**config.mk**
```make
export PLATFORM = asap7
export DESIGN_NAME = process_step_scheduler
export DESIGN_NICKNAME = d
export VERILOG_FILES = /design/src/rtl/process_step_scheduler.sv
export SDC_FILE = /design/constraint.sdc
export NUM_CORES = 1
export LEC_CHECK = 0
export BUFFER_PORTS_ARGS = -buffer_cell BUFx2_ASAP7_75t_R
export CAP_MARGIN = 5
export CORE_ASPECT_RATIO = 1.75
export CORE_MARGIN = 1
export CORE_UTILIZATION = 45
export CORNER = TC
export DETAILED_ROUTE_END_ITERATION = 16
export PLACE_DENSITY = 0.63
export RECOVER_POWER = 50
export SLEW_MARGIN = 0
export SYNTH_ARGS = -nofsm -noshare
export SYNTH_HDL_FRONTEND = slang
export SYNTH_SLANG_ARGS = --single-unit
```
**constraint.sdc**
```tcl
# times in ps, capacitances in fF
create_clock -name clock -period 1040 [get_ports clock]
set_clock_uncertainty 20 [all_clocks]
set_input_delay 208 -clock clock [delete_from_list [all_inputs] [get_ports clock]]
set_output_delay 208 -clock clock [all_outputs]
set_load 2 [all_outputs]
```
**src/rtl/process_step_scheduler.sv**
```systemverilog
// process_step_scheduler
// Round-robin, single-threaded process sequencer for the execution interface.
// It runs one init round at step -1, then numbered steps 0,1,2... and asks for
// a trace dump after each one. The run stops on any processStop or when the
// step budget runs out, and a return code reports which of the two it was.
// Optional build macro: PROCESS_STEP_SCHEDULER_TRACE_HANDSHAKE_EN
//   defined   -> TRACE holds until traceAck is sampled high
//   undefined -> TRACE lasts exactly one cycle and traceAck is ignored
module process_step_scheduler #(
  parameter int N_PROCESSES = 4,
  parameter int STEP_WIDTH  = 32,
  parameter int CUR_WIDTH   = 2
) (
  input  logic                   clock,
  input  logic                   resetN,
  input  logic                   start,
  input  logic [STEP_WIDTH-1:0]  maxSteps,
  input  logic [N_PROCESSES-1:0] processStop,
  output logic                   processInit,
  output logic [N_PROCESSES-1:0] processEnable,
  output logic [CUR_WIDTH-1:0]   processCurrent,
  output logic [STEP_WIDTH-1:0]  step,
  output logic                   traceReq,
  input  logic                   traceAck,
  output logic                   running,
  output logic                   done,
  output logic [1:0]             returnCode
);

  typedef enum logic [2:0] {
    S_IDLE,
    S_INIT,
    S_RUN,
    S_TRACE,
    S_DONE
  } state_t;

  localparam logic [CUR_WIDTH-1:0]   LAST_K    = CUR_WIDTH'(N_PROCESSES - 1);
  localparam logic [N_PROCESSES-1:0] FIRST_ENA = N_PROCESSES'(1);

  state_t                   r_state;
  logic [STEP_WIDTH-1:0]    r_max_steps;
  logic [CUR_WIDTH-1:0]     r_k;
  logic                     r_init;
  logic [N_PROCESSES-1:0]   r_enable;
  logic [CUR_WIDTH-1:0]     r_cur;
  logic [STEP_WIDTH-1:0]    r_step;
  logic                     r_trace_req;
  logic                     r_running;
  logic                     r_done;
  logic [1:0]               r_rc;

  logic                     w_stop_any;
  logic                     w_start_ok;
  logic [STEP_WIDTH-1:0]    w_s;
  logic                     w_continue;
  logic                     w_last_k;
  logic [CUR_WIDTH-1:0]     w_k_inc;
  logic [N_PROCESSES-1:0]   w_onehot_next;
  logic                     w_trace_leave;

  assign w_stop_any = |processStop;
  assign w_start_ok = start && ((r_state == S_IDLE) || (r_state == S_DONE));

  // Candidate step at a continuation point: 0 after INIT, step+1 after TRACE.
  assign w_s        = (r_state == S_INIT) ? '0 : r_step + STEP_WIDTH'(1);
  assign w_continue = ($signed(w_s) < $signed(r_max_steps)) && !w_stop_any;

  assign w_last_k   = (r_k == LAST_K);
  assign w_k_inc    = r_k + CUR_WIDTH'(1);

  // One-hot decode of the next process index within a round.
  genvar gi;
  generate
    for (gi = 0; gi < N_PROCESSES; gi++) begin : g_onehot
      assign w_onehot_next[gi] = (w_k_inc == CUR_WIDTH'(gi));
    end
  endgenerate

`ifdef PROCESS_STEP_SCHEDULER_TRACE_HANDSHAKE_EN
  assign w_trace_leave = traceAck;
`else
  // Without the handshake the dump request is a fixed one-cycle pulse.
  logic w_unused_trace_ack;
  assign w_unused_trace_ack = traceAck;
  assign w_trace_leave      = 1'b1;
`endif

  // Scheduler FSM; every output is registered and updated with the state.
  always_ff @(posedge clock or negedge resetN) begin
    if (!resetN) begin
      r_state     <= S_IDLE;
      r_max_steps <= '0;
      r_k         <= '0;
      r_init      <= 1'b0;
      r_enable    <= '0;
      r_cur       <= '0;
      r_step      <= '1;
      r_trace_req <= 1'b0;
      r_running   <= 1'b0;
      r_done      <= 1'b0;
      r_rc        <= 2'd0;
    end else begin
      case (r_state)
        S_IDLE, S_DONE: begin
          if (w_start_ok) begin
            r_max_steps <= maxSteps;
            r_step      <= '1;
            r_state     <= S_INIT;
            r_init      <= 1'b1;
            r_enable    <= '1;
            r_cur       <= '0;
            r_running   <= 1'b1;
            r_done      <= 1'b0;
            r_rc        <= 2'd0;
          end
        end
        S_INIT: begin
          r_init <= 1'b0;
          r_k    <= '0;
          r_step <= w_s;
          if (w_continue) begin
            r_state  <= S_RUN;
            r_enable <= FIRST_ENA;
            r_cur    <= '0;
          end else begin
            r_state   <= S_DONE;
            r_enable  <= '0;
            r_cur     <= '0;
            r_running <= 1'b0;
            r_done    <= 1'b1;
            r_rc      <= w_stop_any ? 2'd0 : 2'd1;
          end
        end
        S_RUN: begin
          // The round always completes; stop is only looked at afterwards.
          if (w_last_k) begin
            r_state     <= S_TRACE;
            r_enable    <= '0;
            r_cur       <= '0;
            r_trace_req <= 1'b1;
          end else begin
            r_k      <= w_k_inc;
            r_enable <= w_onehot_next;
            r_cur    <= w_k_inc;
          end
        end
        S_TRACE: begin
          if (w_trace_leave) begin
            r_trace_req <= 1'b0;
            r_step      <= w_s;
            r_k         <= '0;
            if (w_continue) begin
              r_state  <= S_RUN;
              r_enable <= FIRST_ENA;
              r_cur    <= '0;
            end else begin
              r_state   <= S_DONE;
              r_running <= 1'b0;
              r_done    <= 1'b1;
              r_rc      <= w_stop_any ? 2'd0 : 2'd1;
            end
          end
        end
        default: begin
          r_state <= S_IDLE;
        end
      endcase
    end
  end

  assign processInit    = r_init;
  assign processEnable  = r_enable;
  assign processCurrent = r_cur;
  assign step           = r_step;
  assign traceReq       = r_trace_req;
  assign running        = r_running;
  assign done           = r_done;
  assign returnCode     = r_rc;

endmodule
```
==> results.md, run 1 <==
- Max-cap violations in this run came to 0.
- The post-CTS clock slew at the launch and capture registers of the worst setup and hold paths is 25 ps.
- The residual DRC count is 0.
- During placement, the flow inserted port buffers numbering 81.
- The placement-stage worst setup slack is 337 ps.
- The post-CTS setup buffer count is 0.
- The hold-fix buffer count after cts is 0.
- After routing, the total negative slack on setup checks comes to 0 ps.
- The first global-routing pass estimated 3300 microns of wire.
- The most used flip-flop cell after synthesis is DFFASRHQNx1_ASAP7_75t_R.
- The fraction of registers with async set/reset is 100%.
- The count of instances resized after the clock tree is built is 0.
- At the pin with the least slew margin, the transition time is 284 ps.
- In this run, distinct cell masters in the synthesized netlist total 50.
- The arrival time at the worst endpoint is 759 ps.
- Synthesis produced 645 cells.
- The weighted congestion reported at the end of routability-driven placement is 0.572.
- The total number of vias is 6769.
- Measured against its own limit, the worst slew margin works out to 11.3%.
- The maximum level of the CTS H-tree is 3.
- The element type at the critical path end is a register.
- Measured along the x axis, the die boundary spans 12.4 microns.
- In the post-route analysis, the smallest setup slack over all paths is 310 ps.
- The flow ran to the end, and the final reports show no timing, DRC or antenna violations.
- The region available for standard cell placement spans ~190 sq um.
- The CTS tree is done.
- Measured along the y axis, the die boundary spans 20.3 microns.
- The critical path is of the register to register type.
- The number of global-route vias before repair came to 6406.
- The number of clock sinks is 80.
- A synthesized cell averages ~0.13 sq um.
- Setup violations remaining at the end of the flow were counted as 0.
- The initialized floorplan defines between 60 and 70 standard-cell rows.
- The net total in the final layout is 816.
- In this run the worst hold path is classified as register to register.
- Cells with a size suffix above 1 make up approximately 31% of the layout.
- The required time at the worst-slack endpoint is 1068 ps.
- The Yosys warning count is 1.
- Once the floorplan was initialized, standard cells occupied between 40% and 50% of the core.
- Across every metal layer, demand over resource in global routing totals 10.4%.
- The synthesized netlist occupies a cell area of 85.7 sq um.
- The layout overhead on the synthesized area is 13.3%.
- The minimum hold slack is between 30 and 40 ps.
- The post-synthesis sequential area ratio is 35.4%.
- After detailed routing, the number of vias per cell comes to roughly 7.4.
- The detailed router finished its first iteration with between 150 and 200 violations.
- In this run the clock root is driven by a BUFx4_ASAP7_75t_R.
- The global routing usage on M2 is 20.8%.
- The fmax is between 1 and 1.5 GHz.
- The pre-antenna-repair detailed-routing pass consisted of 4 iterations.
- Entering global routing, the biggest net connects 54 pins.
- Buffers inserted during clock tree synthesis total 9.
- Global routing finished with a remaining overflow of 0.
- For this design the static power due to leakage is 66.3 nW.
- The kind of start point of the critical path is a register.
- Global routing consumed, on the M4 layer, around 1.8% of the routing resources.
- Setup repair after global routing left no endpoint under its margin.
- The critical-path maximum fanout is 22.
- The detail route stage leaves a number of antenna-violating nets equal to 0.
- The number of hold-slack violations in the final timing report is 0.
- The maximum vdd ir drop is 2560 uV.
- The HPWL after detailed placement is about 1600 microns.
- The total power divided by cell area is 7290 nW/um^2.
- Cells fill 51.8% of the core in the end.
- The number of antenna diodes in the final layout is 0.
- In this run the most used layer during global routing was M3.
- The worst-skew pair later-pin latency is 65 ps.
- The total count of max-transition violations in the final report is 0.
- The ratio of final minimum period to clock period is between 70 and 80%.
- The floorplan step defined a die boundary enclosing approximately 250 sq um.
- Subtracting the final worst setup slack from the clock period gives 730 ps.
- Global routing used 24.2% of the available M3 tracks.
- The routed wire length is ~2100 microns.
- The top-level port count is 84.
- The number of buffers on the longest clock path is 2.
- The average detailed-routed wire length per instance is 2.33 microns.
- The number of register bits inferred by synthesis is 80.
[placed cells by master, fill, tap and decap left out, types with 4 or more instances in the layout]
| cell type | Yosys | final |
|---|---|---|
| INVx1_ASAP7_75t_R | 73 | 74 |
| AND4x1_ASAP7_75t_R | 7 | 7 |
| NOR3x1_ASAP7_75t_R | 10 | 10 |
| TIEHIx1_ASAP7_75t_R | 1 | 80 |
| OR2x2_ASAP7_75t_R | 12 | 12 |
| OR3x1_ASAP7_75t_R | 39 | 40 |
| XNOR2x2_ASAP7_75t_R | 7 | 7 |
| MAJx2_ASAP7_75t_R | 6 | 6 |
| AND2x2_ASAP7_75t_R | 38 | 38 |
| AOI22x1_ASAP7_75t_R | 5 | 5 |
| OA31x2_ASAP7_75t_R | 8 | 8 |
| OA21x2_ASAP7_75t_R | 39 | 39 |
| AOI21x1_ASAP7_75t_R | 17 | 17 |
| AND5x1_ASAP7_75t_R | 4 | 4 |
| AO31x2_ASAP7_75t_R | 5 | 5 |
| NAND3x1_ASAP7_75t_R | 7 | 7 |
| AO21x1_ASAP7_75t_R | 68 | 68 |
| NAND2x1_ASAP7_75t_R | 9 | 9 |
| DFFASRHQNx1_ASAP7_75t_R | 80 | 80 |
| OA211x2_ASAP7_75t_R | 13 | 13 |
| OR4x1_ASAP7_75t_R | 27 | 27 |
| NOR2x1_ASAP7_75t_R | 33 | 33 |
| OR5x1_ASAP7_75t_R | 4 | 4 |
| OAI21x1_ASAP7_75t_R | 26 | 26 |
| AND3x1_ASAP7_75t_R | 25 | 25 |
| BUFx2_ASAP7_75t_R | 32 | 85 |
| AO221x1_ASAP7_75t_R | 12 | 12 |
| BUFx4_ASAP7_75t_R | 0 | 9 |
[layout make-up]
class	instances	area, sq um
fill	1032	90.4
multi-input combinational	445	48.3
sequential	80	30.3
timing repair buffer	85	6.23
tap	134	3.91
tie	81	3.54
inverter	74	3.24
clock buffer	13	1.47
clock inverter	2	0.146
[state kept, by name, indices dropped and copies added, names as in the netlist]
name	cells
done	1
processCurrent	2
processEnable	4
processInit	1
r_k	2
r_max_steps	32
r_state	3
returnCode	1
running	1
step	32
traceReq	1
[worst paths after layout]
kind | startpoint | to | slack [ps] | depth (start not counted)
max | r_state[1]$_DFFE_PN0P_ | processEnable[2]$_DFFE_PN0P_ | 310 | 13
min | running$_DFFE_PN0P_ | running$_DFFE_PN0P_ | 38 | 1
max reg2reg | r_state[1]$_DFFE_PN0P_ | processEnable[2]$_DFFE_PN0P_ | 310 | 13
min reg2reg | running$_DFFE_PN0P_ | running$_DFFE_PN0P_ | 38 | 1
max in group asynchronous | resetN | step[10]$_DFFE_PN1P_ | 615 | 2
min in group asynchronous | resetN | r_max_steps[27]$_DFFE_PN0P_ | 141 | 1
[cell families (layout without fill, tap and decap cells)]
| kind of cell | Yosys count | after routing | share of synthesized area (%) |
|---|---|---|---|
| other cells | 2 | 81 | 0.102 |
| compound gates | 209 | 209 | 28.4 |
| simple gates | 220 | 220 | 25.1 |
| fa+ha+maj | 6 | 6 | 0.918 |
| buf+inv | 118 | 174 | 8.18 |
| flops | 80 | 80 | 35.4 |
| xor+xnor | 10 | 10 | 1.89 |
[where the power goes]
group          switching, mW  total (mW)  leakage [nW]  internal, mW
Combinational          0.238       0.451          49.8         0.213
Clock                 0.0314      0.0577          1.98        0.0263
Sequential            0.0541       0.200          14.6         0.146
Total                  0.324       0.709          66.3         0.385
[stage by stage]
| stage | instances | power, mW | cell area (sq um) |
|---|---|---|---|
| 4_1_cts | 914 | 0.707 | 97.2 |
| 5_1_grt | 914 | 0.735 | 97.1 |
| 3_5_place_dp | 899 | 0.650 | 95.6 |
| 6_report | 914 | 0.709 | 97.1 |
| 2_1_floorplan | 724 | 0.592 | 89.2 |
| 3_3_place_gp | 899 | 0.645 | 95.6 |
[Yosys cell counts (2+ instances only)]
cell | instances | area (sq um)
NOR3x1_ASAP7_75t_R | 10 | 1.60
AOI21x1_ASAP7_75t_R | 17 | 1.98
DFFASRHQNx1_ASAP7_75t_R | 80 | 30.3
OA211x2_ASAP7_75t_R | 13 | 1.52
NOR2x1_ASAP7_75t_R | 33 | 2.89
XNOR2x2_ASAP7_75t_R | 7 | 1.12
AO32x1_ASAP7_75t_R | 2 | 0.233
AO221x1_ASAP7_75t_R | 12 | 1.75
NAND3x1_ASAP7_75t_R | 7 | 1.12
BUFx3_ASAP7_75t_R | 5 | 0.437
AOI221x1_ASAP7_75t_R | 2 | 0.408
OA31x2_ASAP7_75t_R | 8 | 1.75
AND2x2_ASAP7_75t_R | 38 | 3.32
OAI21x1_ASAP7_75t_R | 26 | 3.03
AO21x1_ASAP7_75t_R | 68 | 5.95
OAI22x1_ASAP7_75t_R | 2 | 0.292
OA22x2_ASAP7_75t_R | 2 | 0.292
BUFx6f_ASAP7_75t_R | 6 | 0.875
OR2x2_ASAP7_75t_R | 12 | 1.05
OR4x1_ASAP7_75t_R | 27 | 2.76
AO31x2_ASAP7_75t_R | 5 | 1.17
BUFx2_ASAP7_75t_R | 32 | 2.33
NAND2x1_ASAP7_75t_R | 9 | 0.787
INVx1_ASAP7_75t_R | 73 | 3.19
OR3x1_ASAP7_75t_R | 39 | 3.41
MAJx2_ASAP7_75t_R | 6 | 0.787
OA21x2_ASAP7_75t_R | 39 | 3.98
AND5x1_ASAP7_75t_R | 4 | 0.467
AO33x2_ASAP7_75t_R | 2 | 0.292
OR5x1_ASAP7_75t_R | 4 | 0.467
AND4x1_ASAP7_75t_R | 7 | 0.714
AOI22x1_ASAP7_75t_R | 5 | 0.729
AND3x1_ASAP7_75t_R | 25 | 2.19
XOR2x2_ASAP7_75t_R | 2 | 0.321
[metal layers]
layer  vias to the layer above  share of wire, %  wire length [microns]
M4                          66               6.8                    144
M7                           -                 0                      0
M5                           0               3.4                     72
M1                        2480                 -                      -
M6                           0                 0                      0
M3                         420                57                   1210
M2                        3803                33                    701
[critical path, stage by stage, from the launching register on]
cell and delay [ps]:
DFFASRHQNx1_ASAP7_75t_R 115, INVx1_ASAP7_75t_R 19, BUFx2_ASAP7_75t_R 44, OR3x1_ASAP7_75t_R 110
BUFx3_ASAP7_75t_R 65, OA211x2_ASAP7_75t_R 53, XNOR2x1_ASAP7_75t_R 25, AND5x1_ASAP7_75t_R 27
OA211x2_ASAP7_75t_R 39, OA211x2_ASAP7_75t_R 32, OA21x2_ASAP7_75t_R 30, OA21x2_ASAP7_75t_R 38
AOI22x1_ASAP7_75t_R 40, OA21x2_ASAP7_75t_R 37
Power figures use the tool's default switching activity.
==> run 2, diff against run 1 <==
- ABC_AREA: unset -> 1
- clock period: 1040 -> 680 ps (I/O delays scaled with it)
==> run 2 against run 1 <==
Net effect:
- the flow now finishes with violations (slew limit)
- flip-flop and latch count unchanged
- count of clock-buffer cells in the layout increased by 1
- fmax increased by 33%
- hold slack got worse by 1.9 ps
- utilization increased by 0.74 points
- via count decreased by 3.4%
- critical path depth increased by 3
- cell area increased by 8.3%
- total power increased by 80%
==> results.md, run 2 <==
- Status: finished, violations left (was completed).
- The final reports fail on slew limit.
- The post-CTS clock slew at the launch and capture registers of the worst setup and hold paths was 26 ps (was 25 ps).
- The static leakage power is 65.6 nW (was 66.3 nW).
- The Yosys warning count is 1 (unchanged).
- The post-synthesis cell area is 91.5 sq um (was 85.7 sq um).
- The number of placement rows is 69 (was 67).
- The fmax was 1.83 GHz (was 1.37 GHz).
- The element type at the critical path end is a register (unchanged).
- The count of antenna diodes in the layout came to 0 (unchanged).
- The overall overflow remaining after global route is 0 (unchanged).
- The critical-path maximum fanout is 15 (was 22).
- The fraction of power spent switching nets is 52.8% (was 45.7%).
- The residual DRC count is 0 (unchanged).
- The die span in y came to 20.9 microns (was 20.3 microns).
- The fraction of registers with async set/reset is 100% (unchanged).
- The critical register-to-register path endpoint is returnCode[0]$_DFFE_PN0P_ (was processEnable[2]$_DFFE_PN0P_).
- The area share of the largest cell type after synthesis came to 33.1% (was 35.4%).
- The combinational cell fraction of total power came to 68.7% (was 63.7%).
- The critical hold path startpoint was processCurrent[1]$_DFFE_PN0P_ (was running$_DFFE_PN0P_).
- The proportion of layout cells with a drive suffix above 1 is 22.8% (was 31.0%).
- The worst-skew pair later-pin latency is 66 ps (was 65 ps).
- The routed wire length is 2000 microns (was 2130 microns).
- The maximum vdd ir drop is 3700 uV (was 2560 uV).
- Most frequent cells in the layout: NOR2x1_ASAP7_75t_R, INVx1_ASAP7_75t_R, NAND2x1_ASAP7_75t_R, BUFx2_ASAP7_75t_R (was BUFx2_ASAP7_75t_R, DFFASRHQNx1_ASAP7_75t_R, TIEHIx1_ASAP7_75t_R, INVx1_ASAP7_75t_R, AO21x1_ASAP7_75t_R).
- The final period demand of the worst path was 548 ps (was 730 ps).
- The transition time at the pin with the least slew margin is 468 ps (was 284 ps).
- The average detailed-routed wire length per instance is 1.96 microns (was 2.33 microns).
- The clock share of power is 7.4% (was 8.1%).
- The normalized max-slew margin is -46.4% (was 11.3%).
- The weighted congestion reported at the end of routability-driven placement is 0.554 (was 0.572).
- The post-CTS setup buffer count was 0 (unchanged).
- The number of port buffers is 81 (unchanged).
- The final standard cell area without fillers came to 105 sq um (was 97.1 sq um).
- The horizontal die dimension is 12.8 microns (was 12.4 microns).
- The arrival time at the worst endpoint came to 577 ps (was 759 ps).
- The gate count of the mapped netlist was 725 (was 645).
- The number of distinct library cell variants in the gate-level netlist after synthesis came to 35 (was 50).
- The worst hold-check path type is register to register (unchanged).
- The total power divided by cell area is 12100 nW/um^2 (was 7290 nW/um^2).
- The starting utilization of the core area is 45.7% (about the same).
- The end of the worst hold path is processCurrent[1]$_DFFE_PN0P_ (was running$_DFFE_PN0P_).
- The area used by multi-input combinational logic is 53.8 sq um (was 48.3 sq um).
- The CTS tree is done (unchanged).
- The kind of start point of the critical path is a register (unchanged).
- The number of register bits inferred by synthesis was 80 (unchanged).
- The net total in the final layout was 918 (was 816).
- The internal power summed over all cells is 0.601 mW (was 0.385 mW).
- The ratio of final minimum period to clock period came to 80.5% (was 70.2%).
- The most common library cell in the layout ignoring fill and taps is NOR2x1_ASAP7_75t_R (was BUFx2_ASAP7_75t_R).
- The final-layout setup total negative slack is 0 ps (unchanged).
- The per-instance average area after synthesis is 0.126 sq um (was 0.133 sq um).
- The count of nets left with antenna violations after detail routing is 0 (unchanged).
- The beginning of the critical path is r_state[2]$_DFFE_PN0P_ (was r_state[1]$_DFFE_PN0P_).
- The cell chosen for the clock root is BUFx4_ASAP7_75t_R (unchanged).
- Top post-synthesis cells by area: DFFASRHQNx1_ASAP7_75t_R, NOR2x1_ASAP7_75t_R, NAND2x1_ASAP7_75t_R (was DFFASRHQNx1_ASAP7_75t_R, AO21x1_ASAP7_75t_R, OA21x2_ASAP7_75t_R).
- Cell Chain, Critical Path: INVx2 -> NOR2x2 -> NAND2x2 -> INVx2 -> AOI21x1 -> NAND3x1 -> NAND2x1 -> OAI21x1 -> OAI21x1 -> NAND2x1 -> AOI21x1 -> NOR2x1 -> AOI21x1 -> NOR2x2 -> NOR2x2 -> OA21x2 (was INVx1 -> BUFx2 -> OR3x1 -> BUFx3 -> OA211x2 -> XNOR2x1 -> AND5x1 -> OA211x2 -> OA211x2 -> OA21x2 -> OA21x2 -> AOI22x1 -> OA21x2).
- Synth top cells by count: NOR2x1_ASAP7_75t_R, INVx1_ASAP7_75t_R, NAND2x1_ASAP7_75t_R, DFFASRHQNx1_ASAP7_75t_R, AO21x1_ASAP7_75t_R (was DFFASRHQNx1_ASAP7_75t_R, INVx1_ASAP7_75t_R, AO21x1_ASAP7_75t_R, OA21x2_ASAP7_75t_R, OR3x1_ASAP7_75t_R).
- The required time at the worst-slack endpoint was 709 ps (was 1068 ps).
- The number of failing setup endpoints in the final timing report is 0 (unchanged).
- The hold-fix buffer count after cts came to 0 (unchanged).
- The total of fill cells in the finished design is 1169 (was 1032).
- The sequential power share is 23.9% (was 28.2%).
- The critical path's slowest cell is DFFASRHQNx1_ASAP7_75t_R (unchanged).
- The total number of vias was 6538 (was 6769).
- The detailed-route vias per instance is 6.41 (was 7.41).
- The number of global-route vias before repair came to 6396 (was 6406).
- The number of max-capacitance violations reported is 0 (unchanged).
- The critical setup path kind is register to register (unchanged).
- The top-level port count is 84 (unchanged).
- The number of hold-slack violations in the final timing report came to 0 (unchanged).
- The most frequently used flop master after synthesis is DFFASRHQNx1_ASAP7_75t_R (unchanged).
- The startpoint of the most critical register-to-register path is r_state[2]$_DFFE_PN0P_ (was r_state[1]$_DFFE_PN0P_).
- The first-pass detailed-route iteration total is 4 (unchanged).
- Setup repair after global routing missed its margin: false (unchanged).
- The pin count of the biggest net entering global routing came to 81 (was 54).
- The register-to-register path setup slack is 132 ps (was 310 ps).
- The wire length of the first global-routing pass was 3170 microns (was 3300 microns).
- The layout overhead on the synthesized area was 14.9% (was 13.3%).
- The total count of max-transition violations in the final report was 81 (was 0).
- The flip-flop and latch area came to 30.3 sq um (unchanged).
- The switching component of the power is 0.673 mW (was 0.324 mW).
- The count of instances resized after the clock tree is built is 0 (unchanged).
- The number of violations reported at the end of detailed-routing iteration 0 is 99 (was 187).
- The number of cell instances on the worst register-to-register path is 16 (was 13).
- The total routing resource utilization after global routing was 9.40% (was 10.4%).
- The maximum level of the CTS H-tree is 3 (unchanged).
- The cell type with the highest aggregate area in the netlist is DFFASRHQNx1_ASAP7_75t_R (unchanged).
- The delay of the slowest critical-path stage was 79 ps (was 115 ps).
- The total cell area at the placement stage was 104 sq um (was 95.6 sq um).
- The area of the die is 267 sq um (was 252 sq um).
- The number of cells on the worst hold path is 1 (unchanged).
- The clock buffer count from CTS is 9 (unchanged).
- The post-synthesis sequential area ratio is 33.1% (was 35.4%).
- The sum of net half-perimeters after detailed placement is 1590 microns (was 1550 microns).
- The most used standard cell by instance count after synthesis is NOR2x1_ASAP7_75t_R (was DFFASRHQNx1_ASAP7_75t_R).
- The number of clock sinks is 80 (unchanged).
- The floorplan core area is 200 sq um (was 188 sq um).
- The number of buffers on the longest clock path is 2 (unchanged).
==> run 2: cell types whose count changed after synthesis, moves of 18 or more <==
| cell | delta |
|---|---|
| AND2x2_ASAP7_75t_R | -25 |
| AOI21x1_ASAP7_75t_R | +18 |
| INVx1_ASAP7_75t_R | +39 |
| NAND2x1_ASAP7_75t_R | +77 |
| NAND2x2_ASAP7_75t_R | +20 |
| NOR2x1_ASAP7_75t_R | +88 |
| OA21x2_ASAP7_75t_R | -30 |
| OAI21x1_ASAP7_75t_R | +23 |
| OR3x1_ASAP7_75t_R | -37 |
| OR4x1_ASAP7_75t_R | -27 |
==> run 2: cells by family after synthesis <==
group           Yosys count  synth area share (%)
other cells               2                0.0956
flops                    80                  33.1
fa+ha+maj                 1                 0.143
buf+inv                 143                  7.96
xor+xnor                 17                  2.99
simple gates            300                  33.2
compound gates          182                  22.4
==> run 2: power by group through the flow <==
| stage | Sequential, mW | Combinational, mW | Clock [mW] |
|---|---|---|---|
| after CTS | 0.305 | 0.881 | 0.0956 |
| after global placement | 0.307 | 0.868 | 0 |
| after detailed placement | 0.309 | 0.878 | 0 |
| after floorplan | 0.289 | 0.780 | 0 |
| final | 0.304 | 0.876 | 0.0938 |
| after global routing | 0.310 | 0.921 | 0.0990 |
==> run 2: how the worst max path moves through the flow <==
stage | to | slack (ps) | cells past startpoint
global placement | processCurrent[1]$_DFFE_PN0P_ | 149 | 17
detailed placement | returnCode[0]$_DFFE_PN0P_ | 144 | 16
global route | returnCode[0]$_DFFE_PN0P_ | 115 | 16
CTS | returnCode[0]$_DFFE_PN0P_ | 137 | 16
floorplan | processEnable[1]$_DFFE_PN0P_ | 204 | 16
finish | returnCode[0]$_DFFE_PN0P_ | 132 | 16
==> run 2: through the flow <==
step | worst slack (ps) | total power [mW] | instances | utilization [%] | hold WS (ps)
2_1_floorplan | 204 | 1.07 | 804 | - | 34.8
3_3_place_gp | 149 | 1.18 | 1005 | 51.7 | 36.7
3_5_place_dp | 144 | 1.19 | 1005 | 51.7 | 37.2
4_1_cts | 137 | 1.28 | 1020 | 52.6 | 36.2
5_1_grt | 115 | 1.33 | 1020 | 52.5 | 38.2
6_report | 132 | 1.27 | 1020 | 52.5 | 36.1
==> run 2: final cells by class <==
class / instances / area share, %
tap: 138 / 3.83
multi-input combinational: 500 / 51.2
clock inverter: 1 / 0.0832
timing repair buffer: 86 / 6.00
tie: 81 / 3.37
sequential: 80 / 28.8
clock buffer: 14 / 1.59
inverter: 120 / 5.10
==> run 2: metal layers <==
| layer | GRT usage [%] | up-vias | wire, microns |
|---|---|---|---|
| M1 | - | 2516 | - |
| M2 | 17.3 | 3660 | 624 |
| M3 | 22.9 | 305 | 1180 |
| M4 | 2.19 | 57 | 132 |
| M5 | 2.53 | 0 | 59 |
| M6 | 0 | 0 | 0 |
| M7 | 0 | - | 0 |
==> run 2: critical path: cells and delay by family, from the launching register on <==
family,cells,cell delay [ps]
flip-flops,1,79
buffers and inverters,2,86
AND/OR/NAND/NOR,8,176
AO/OA/AOI/OAI,6,160
==> run 3, diff against run 2 <==
- clock period: 680 -> 570 ps (I/O delays scaled with it)
==> run 3 against run 2 <==
Net effect:
- the flow now finishes without violations
- non-clock buffer count increased by 3
- global-route usage increased by 0.056 points
- sequential power increased by 19%
- via count decreased by 1.5%
- flip-flop and latch count unchanged
- clock power increased by 9%
- register-to-register slack got worse by 93 ps
- count of clock-buffer cells in the layout decreased by 2
- utilization about the same
- total power increased by 18%
- routed wire length about the same
==> results.md, run 3 (synthesized netlist as in run 2, its figures left out) <==
- The number of hold-slack violations in the final timing report is 0 (unchanged).
- The critical path's slowest cell is DFFASRHQNx1_ASAP7_75t_R (unchanged).
- The proportion of layout cells with a drive suffix above 1 is 23.1% (was 22.8%).
- The ratio of final minimum period to clock period is 93.0% (was 80.5%).
- The detailed-route vias per instance was 6.29 (was 6.41).
- The total count of max-transition violations in the final report came to 0 (was 81).
- The placement-stage worst setup slack is 45.0 ps (was 144 ps).
- The area used by multi-input combinational logic came to 53.8 sq um (unchanged).
- The layout overhead on the synthesized area is 15.0% (was 14.9%).
- The number of clock sinks was 80 (unchanged).
- The switching component of the power is 0.805 mW (was 0.673 mW).
- The clock buffer count from CTS is 9 (unchanged).
- Cell Chain, Critical Path: NOR2x2 -> NAND2x2 -> NOR2x2 -> NAND2x2 -> OAI21x1 -> NAND2x1 -> AOI21x1 -> OAI21x1 -> NOR2x2 -> NAND2x2 -> NOR2x2 -> NAND2x2 -> AOI21x1 -> OAI21x1 -> NAND3x1 -> NAND2x2 (was INVx2 -> NOR2x2 -> NAND2x2 -> INVx2 -> AOI21x1 -> NAND3x1 -> NAND2x1 -> OAI21x1 -> OAI21x1 -> NAND2x1 -> AOI21x1 -> NOR2x1 -> AOI21x1 -> NOR2x2 -> NOR2x2 -> OA21x2).
- The overall power after layout is 1.51 mW (was 1.27 mW).
- The residual DRC count came to 0 (unchanged).
- The combinational cell fraction of total power is 69.2% (was 68.7%).
- The final-layout setup total negative slack is 0 ps (unchanged).
- The fraction of power spent switching nets is 53.4% (was 52.8%).
- The area of the die is 267 sq um (unchanged).
- Status: completed (was finished, violations left).
- The final period demand of the worst path is 530 ps (was 548 ps).
- Setup repair after global routing missed its margin: false (unchanged).
- The number of placed instances, taps included is 1008 (was 1005).
- The critical setup path kind was register to register (unchanged).
- The static leakage power is 65.6 nW (about the same).
- The sum of net half-perimeters after detailed placement came to 1620 microns (was 1590 microns).
- The CTS tree is done (unchanged).
- The total power divided by cell area came to 14300 nW/um^2 (was 12100 nW/um^2).
- The most common library cell in the layout ignoring fill and taps is NOR2x1_ASAP7_75t_R (unchanged).
- The cell chosen for the clock root is BUFx4_ASAP7_75t_R (unchanged).
- The count of nets left with antenna violations after detail routing is 0 (unchanged).
- The first-pass detailed-route iteration total is 3 (was 4).
- The final standard cell area without fillers is 105 sq um (about the same).
- The total of fill cells in the finished design came to 1134 (was 1169).
- The worst path setup slack after routing is 39.7 ps (was 132 ps).
- The post-CTS clock slew at the launch and capture registers of the worst setup and hold paths is 27 ps (was 26 ps).
- The pin count of the biggest net entering global routing is 55 (was 81).
- The arrival time at the worst endpoint is 558 ps (was 577 ps).
- The floorplan core area is 200 sq um (unchanged).
- The total routing resource utilization after global routing came to 9.45% (was 9.40%).
- The number of standard cells in the layout, taps in and fillers out is 1024 (was 1020).
- The hold-fix buffer count after cts was 0 (unchanged).
- The normalized max-slew margin is 2.09% (was -46.4%).
- The worst hold-check path type is register to register (unchanged).
- The element type at the critical path end is a register (unchanged).
- The number of failing setup endpoints in the final timing report is 0 (unchanged).
- The required time at the worst-slack endpoint came to 597 ps (was 709 ps).
- The overall overflow remaining after global route is 0 (unchanged).
- The minimum hold slack came to 36.0 ps (was 36.1 ps).
- The number of max-capacitance violations reported is 0 (unchanged).
- The count of instances resized after the clock tree is built is 0 (unchanged).
- The fmax is 1.89 GHz (was 1.83 GHz).
- The internal power summed over all cells was 0.704 mW (was 0.601 mW).
- The final design utilization is 52.6% (was 52.5%).
- Among the stages of the critical path, the cell type that occurs most often is NAND2x2_ASAP7_75t_R.
- The critical-path maximum fanout is 6 (was 15).
- The number of global-route vias before repair came to 6471 (was 6396).
- The flip-flop and latch area was 30.3 sq um (unchanged).
- The net total in the final layout came to 921 (was 918).
- The top-level port count was 84 (unchanged).
- The routed wire length came to 2000 microns (about the same).
- The kind of start point of the critical path is a register (unchanged).
- The count of antenna diodes in the layout is 0 (unchanged).
- The maximum level of the CTS H-tree was 3 (unchanged).
- The number of violations reported at the end of detailed-routing iteration 0 is 159 (was 99).
- Most frequent cells in the layout: NOR2x1_ASAP7_75t_R, INVx1_ASAP7_75t_R, NAND2x1_ASAP7_75t_R, BUFx2_ASAP7_75t_R (unchanged).
- The transition time at the pin with the least slew margin is 313 ps (was 468 ps).
- The sequential power share was 24.0% (was 23.9%).
- The total number of vias is 6441 (was 6538).
- The average detailed-routed wire length per instance is 1.96 microns (about the same).
- The die span in y is 20.9 microns (unchanged).
- The number of port buffers was 81 (unchanged).
- The number of placement rows came to 69 (unchanged).
- The wire length of the first global-routing pass is 3210 microns (was 3170 microns).
- The maximum vdd ir drop is 4420 uV (was 3700 uV).
- The total cell area at the placement stage is 104 sq um (about the same).
- The number of buffers on the longest clock path is 2 (unchanged).
- The post-CTS setup buffer count is 0 (unchanged).
- The starting utilization of the core area was 45.7% (unchanged).
- The clock share of power came to 6.7% (was 7.4%).
- The delay of the slowest critical-path stage came to 83 ps (was 79 ps).
- The horizontal die dimension was 12.8 microns (unchanged).
- The worst-skew pair later-pin latency came to 66 ps (about the same).
- The weighted congestion reported at the end of routability-driven placement came to 0.557 (was 0.554).
[run 3: changes by cell type in the layout (fill, tap and decap cells not counted)]
cell	change
INVx5_ASAP7_75t_R	+1
BUFx10_ASAP7_75t_R	-3
BUFx8_ASAP7_75t_R	+1
INVx4_ASAP7_75t_R	+1
INVx3_ASAP7_75t_R	+1
BUFx3_ASAP7_75t_R	+3
[run 3: power by group through the flow]
| stage | Sequential [mW] | Clock (mW) | Combinational, mW |
|---|---|---|---|
| detailed placement | 0.368 | 0 | 1.05 |
| CTS | 0.363 | 0.104 | 1.05 |
| global route | 0.369 | 0.109 | 1.10 |
| floorplan | 0.345 | 0 | 0.930 |
| finish | 0.362 | 0.102 | 1.04 |
| global placement | 0.367 | 0 | 1.04 |
[run 3: worst max-delay path, delay by kind of cell, from the launching register on]
| family | cells | cell delay [ps] |
|---|---|---|
| flops | 1 | 83 |
| compound gates | 5 | 117 |
| simple gates | 11 | 281 |
[run 3: area by class of cell]
| cell class | count | share of cell area [%] |
|---|---|---|
| clock buffer | 12 | 1.18 |
| timing repair buffer | 89 | 6.25 |
| clock inverter | 4 | 0.332 |
| tie | 81 | 3.37 |
| multi-input combinational | 500 | 51.1 |
| inverter | 120 | 5.10 |
| sequential | 80 | 28.8 |
| tap | 138 | 3.82 |
[run 3: path summary, 6_finish.rpt]
| path | start | to | slack [ps] | depth (start not counted) |
|---|---|---|---|---|
| setup reg to reg | step[0]$_DFFE_PN1P_ | processEnable[2]$_DFFE_PN0P_ | 40 | 16 |
| setup / recovery | step[0]$_DFFE_PN1P_ | processEnable[2]$_DFFE_PN0P_ | 40 | 16 |
| hold / removal | processCurrent[1]$_DFFE_PN0P_ | processCurrent[1]$_DFFE_PN0P_ | 36 | 1 |
| max in group asynchronous | resetN | processEnable[0]$_DFFE_PN0P_ | 264 | 3 |
| min in group asynchronous | resetN | r_k[1]$_DFFE_PN0P_ | 84 | 1 |
| hold reg to reg | processCurrent[1]$_DFFE_PN0P_ | processCurrent[1]$_DFFE_PN0P_ | 36 | 1 |
[run 3: per-layer routing]
metal | GRT usage, % | wire (microns) | vias to the layer above
M1 | - | - | 2523
M2 | 17.8 | 643 | 3601
M3 | 22.9 | 1180 | 267
M4 | 2.02 | 123 | 50
M5 | 2.44 | 56 | 0
M6 | 0 | 0 | 0
M7 | 0 | 0 | -
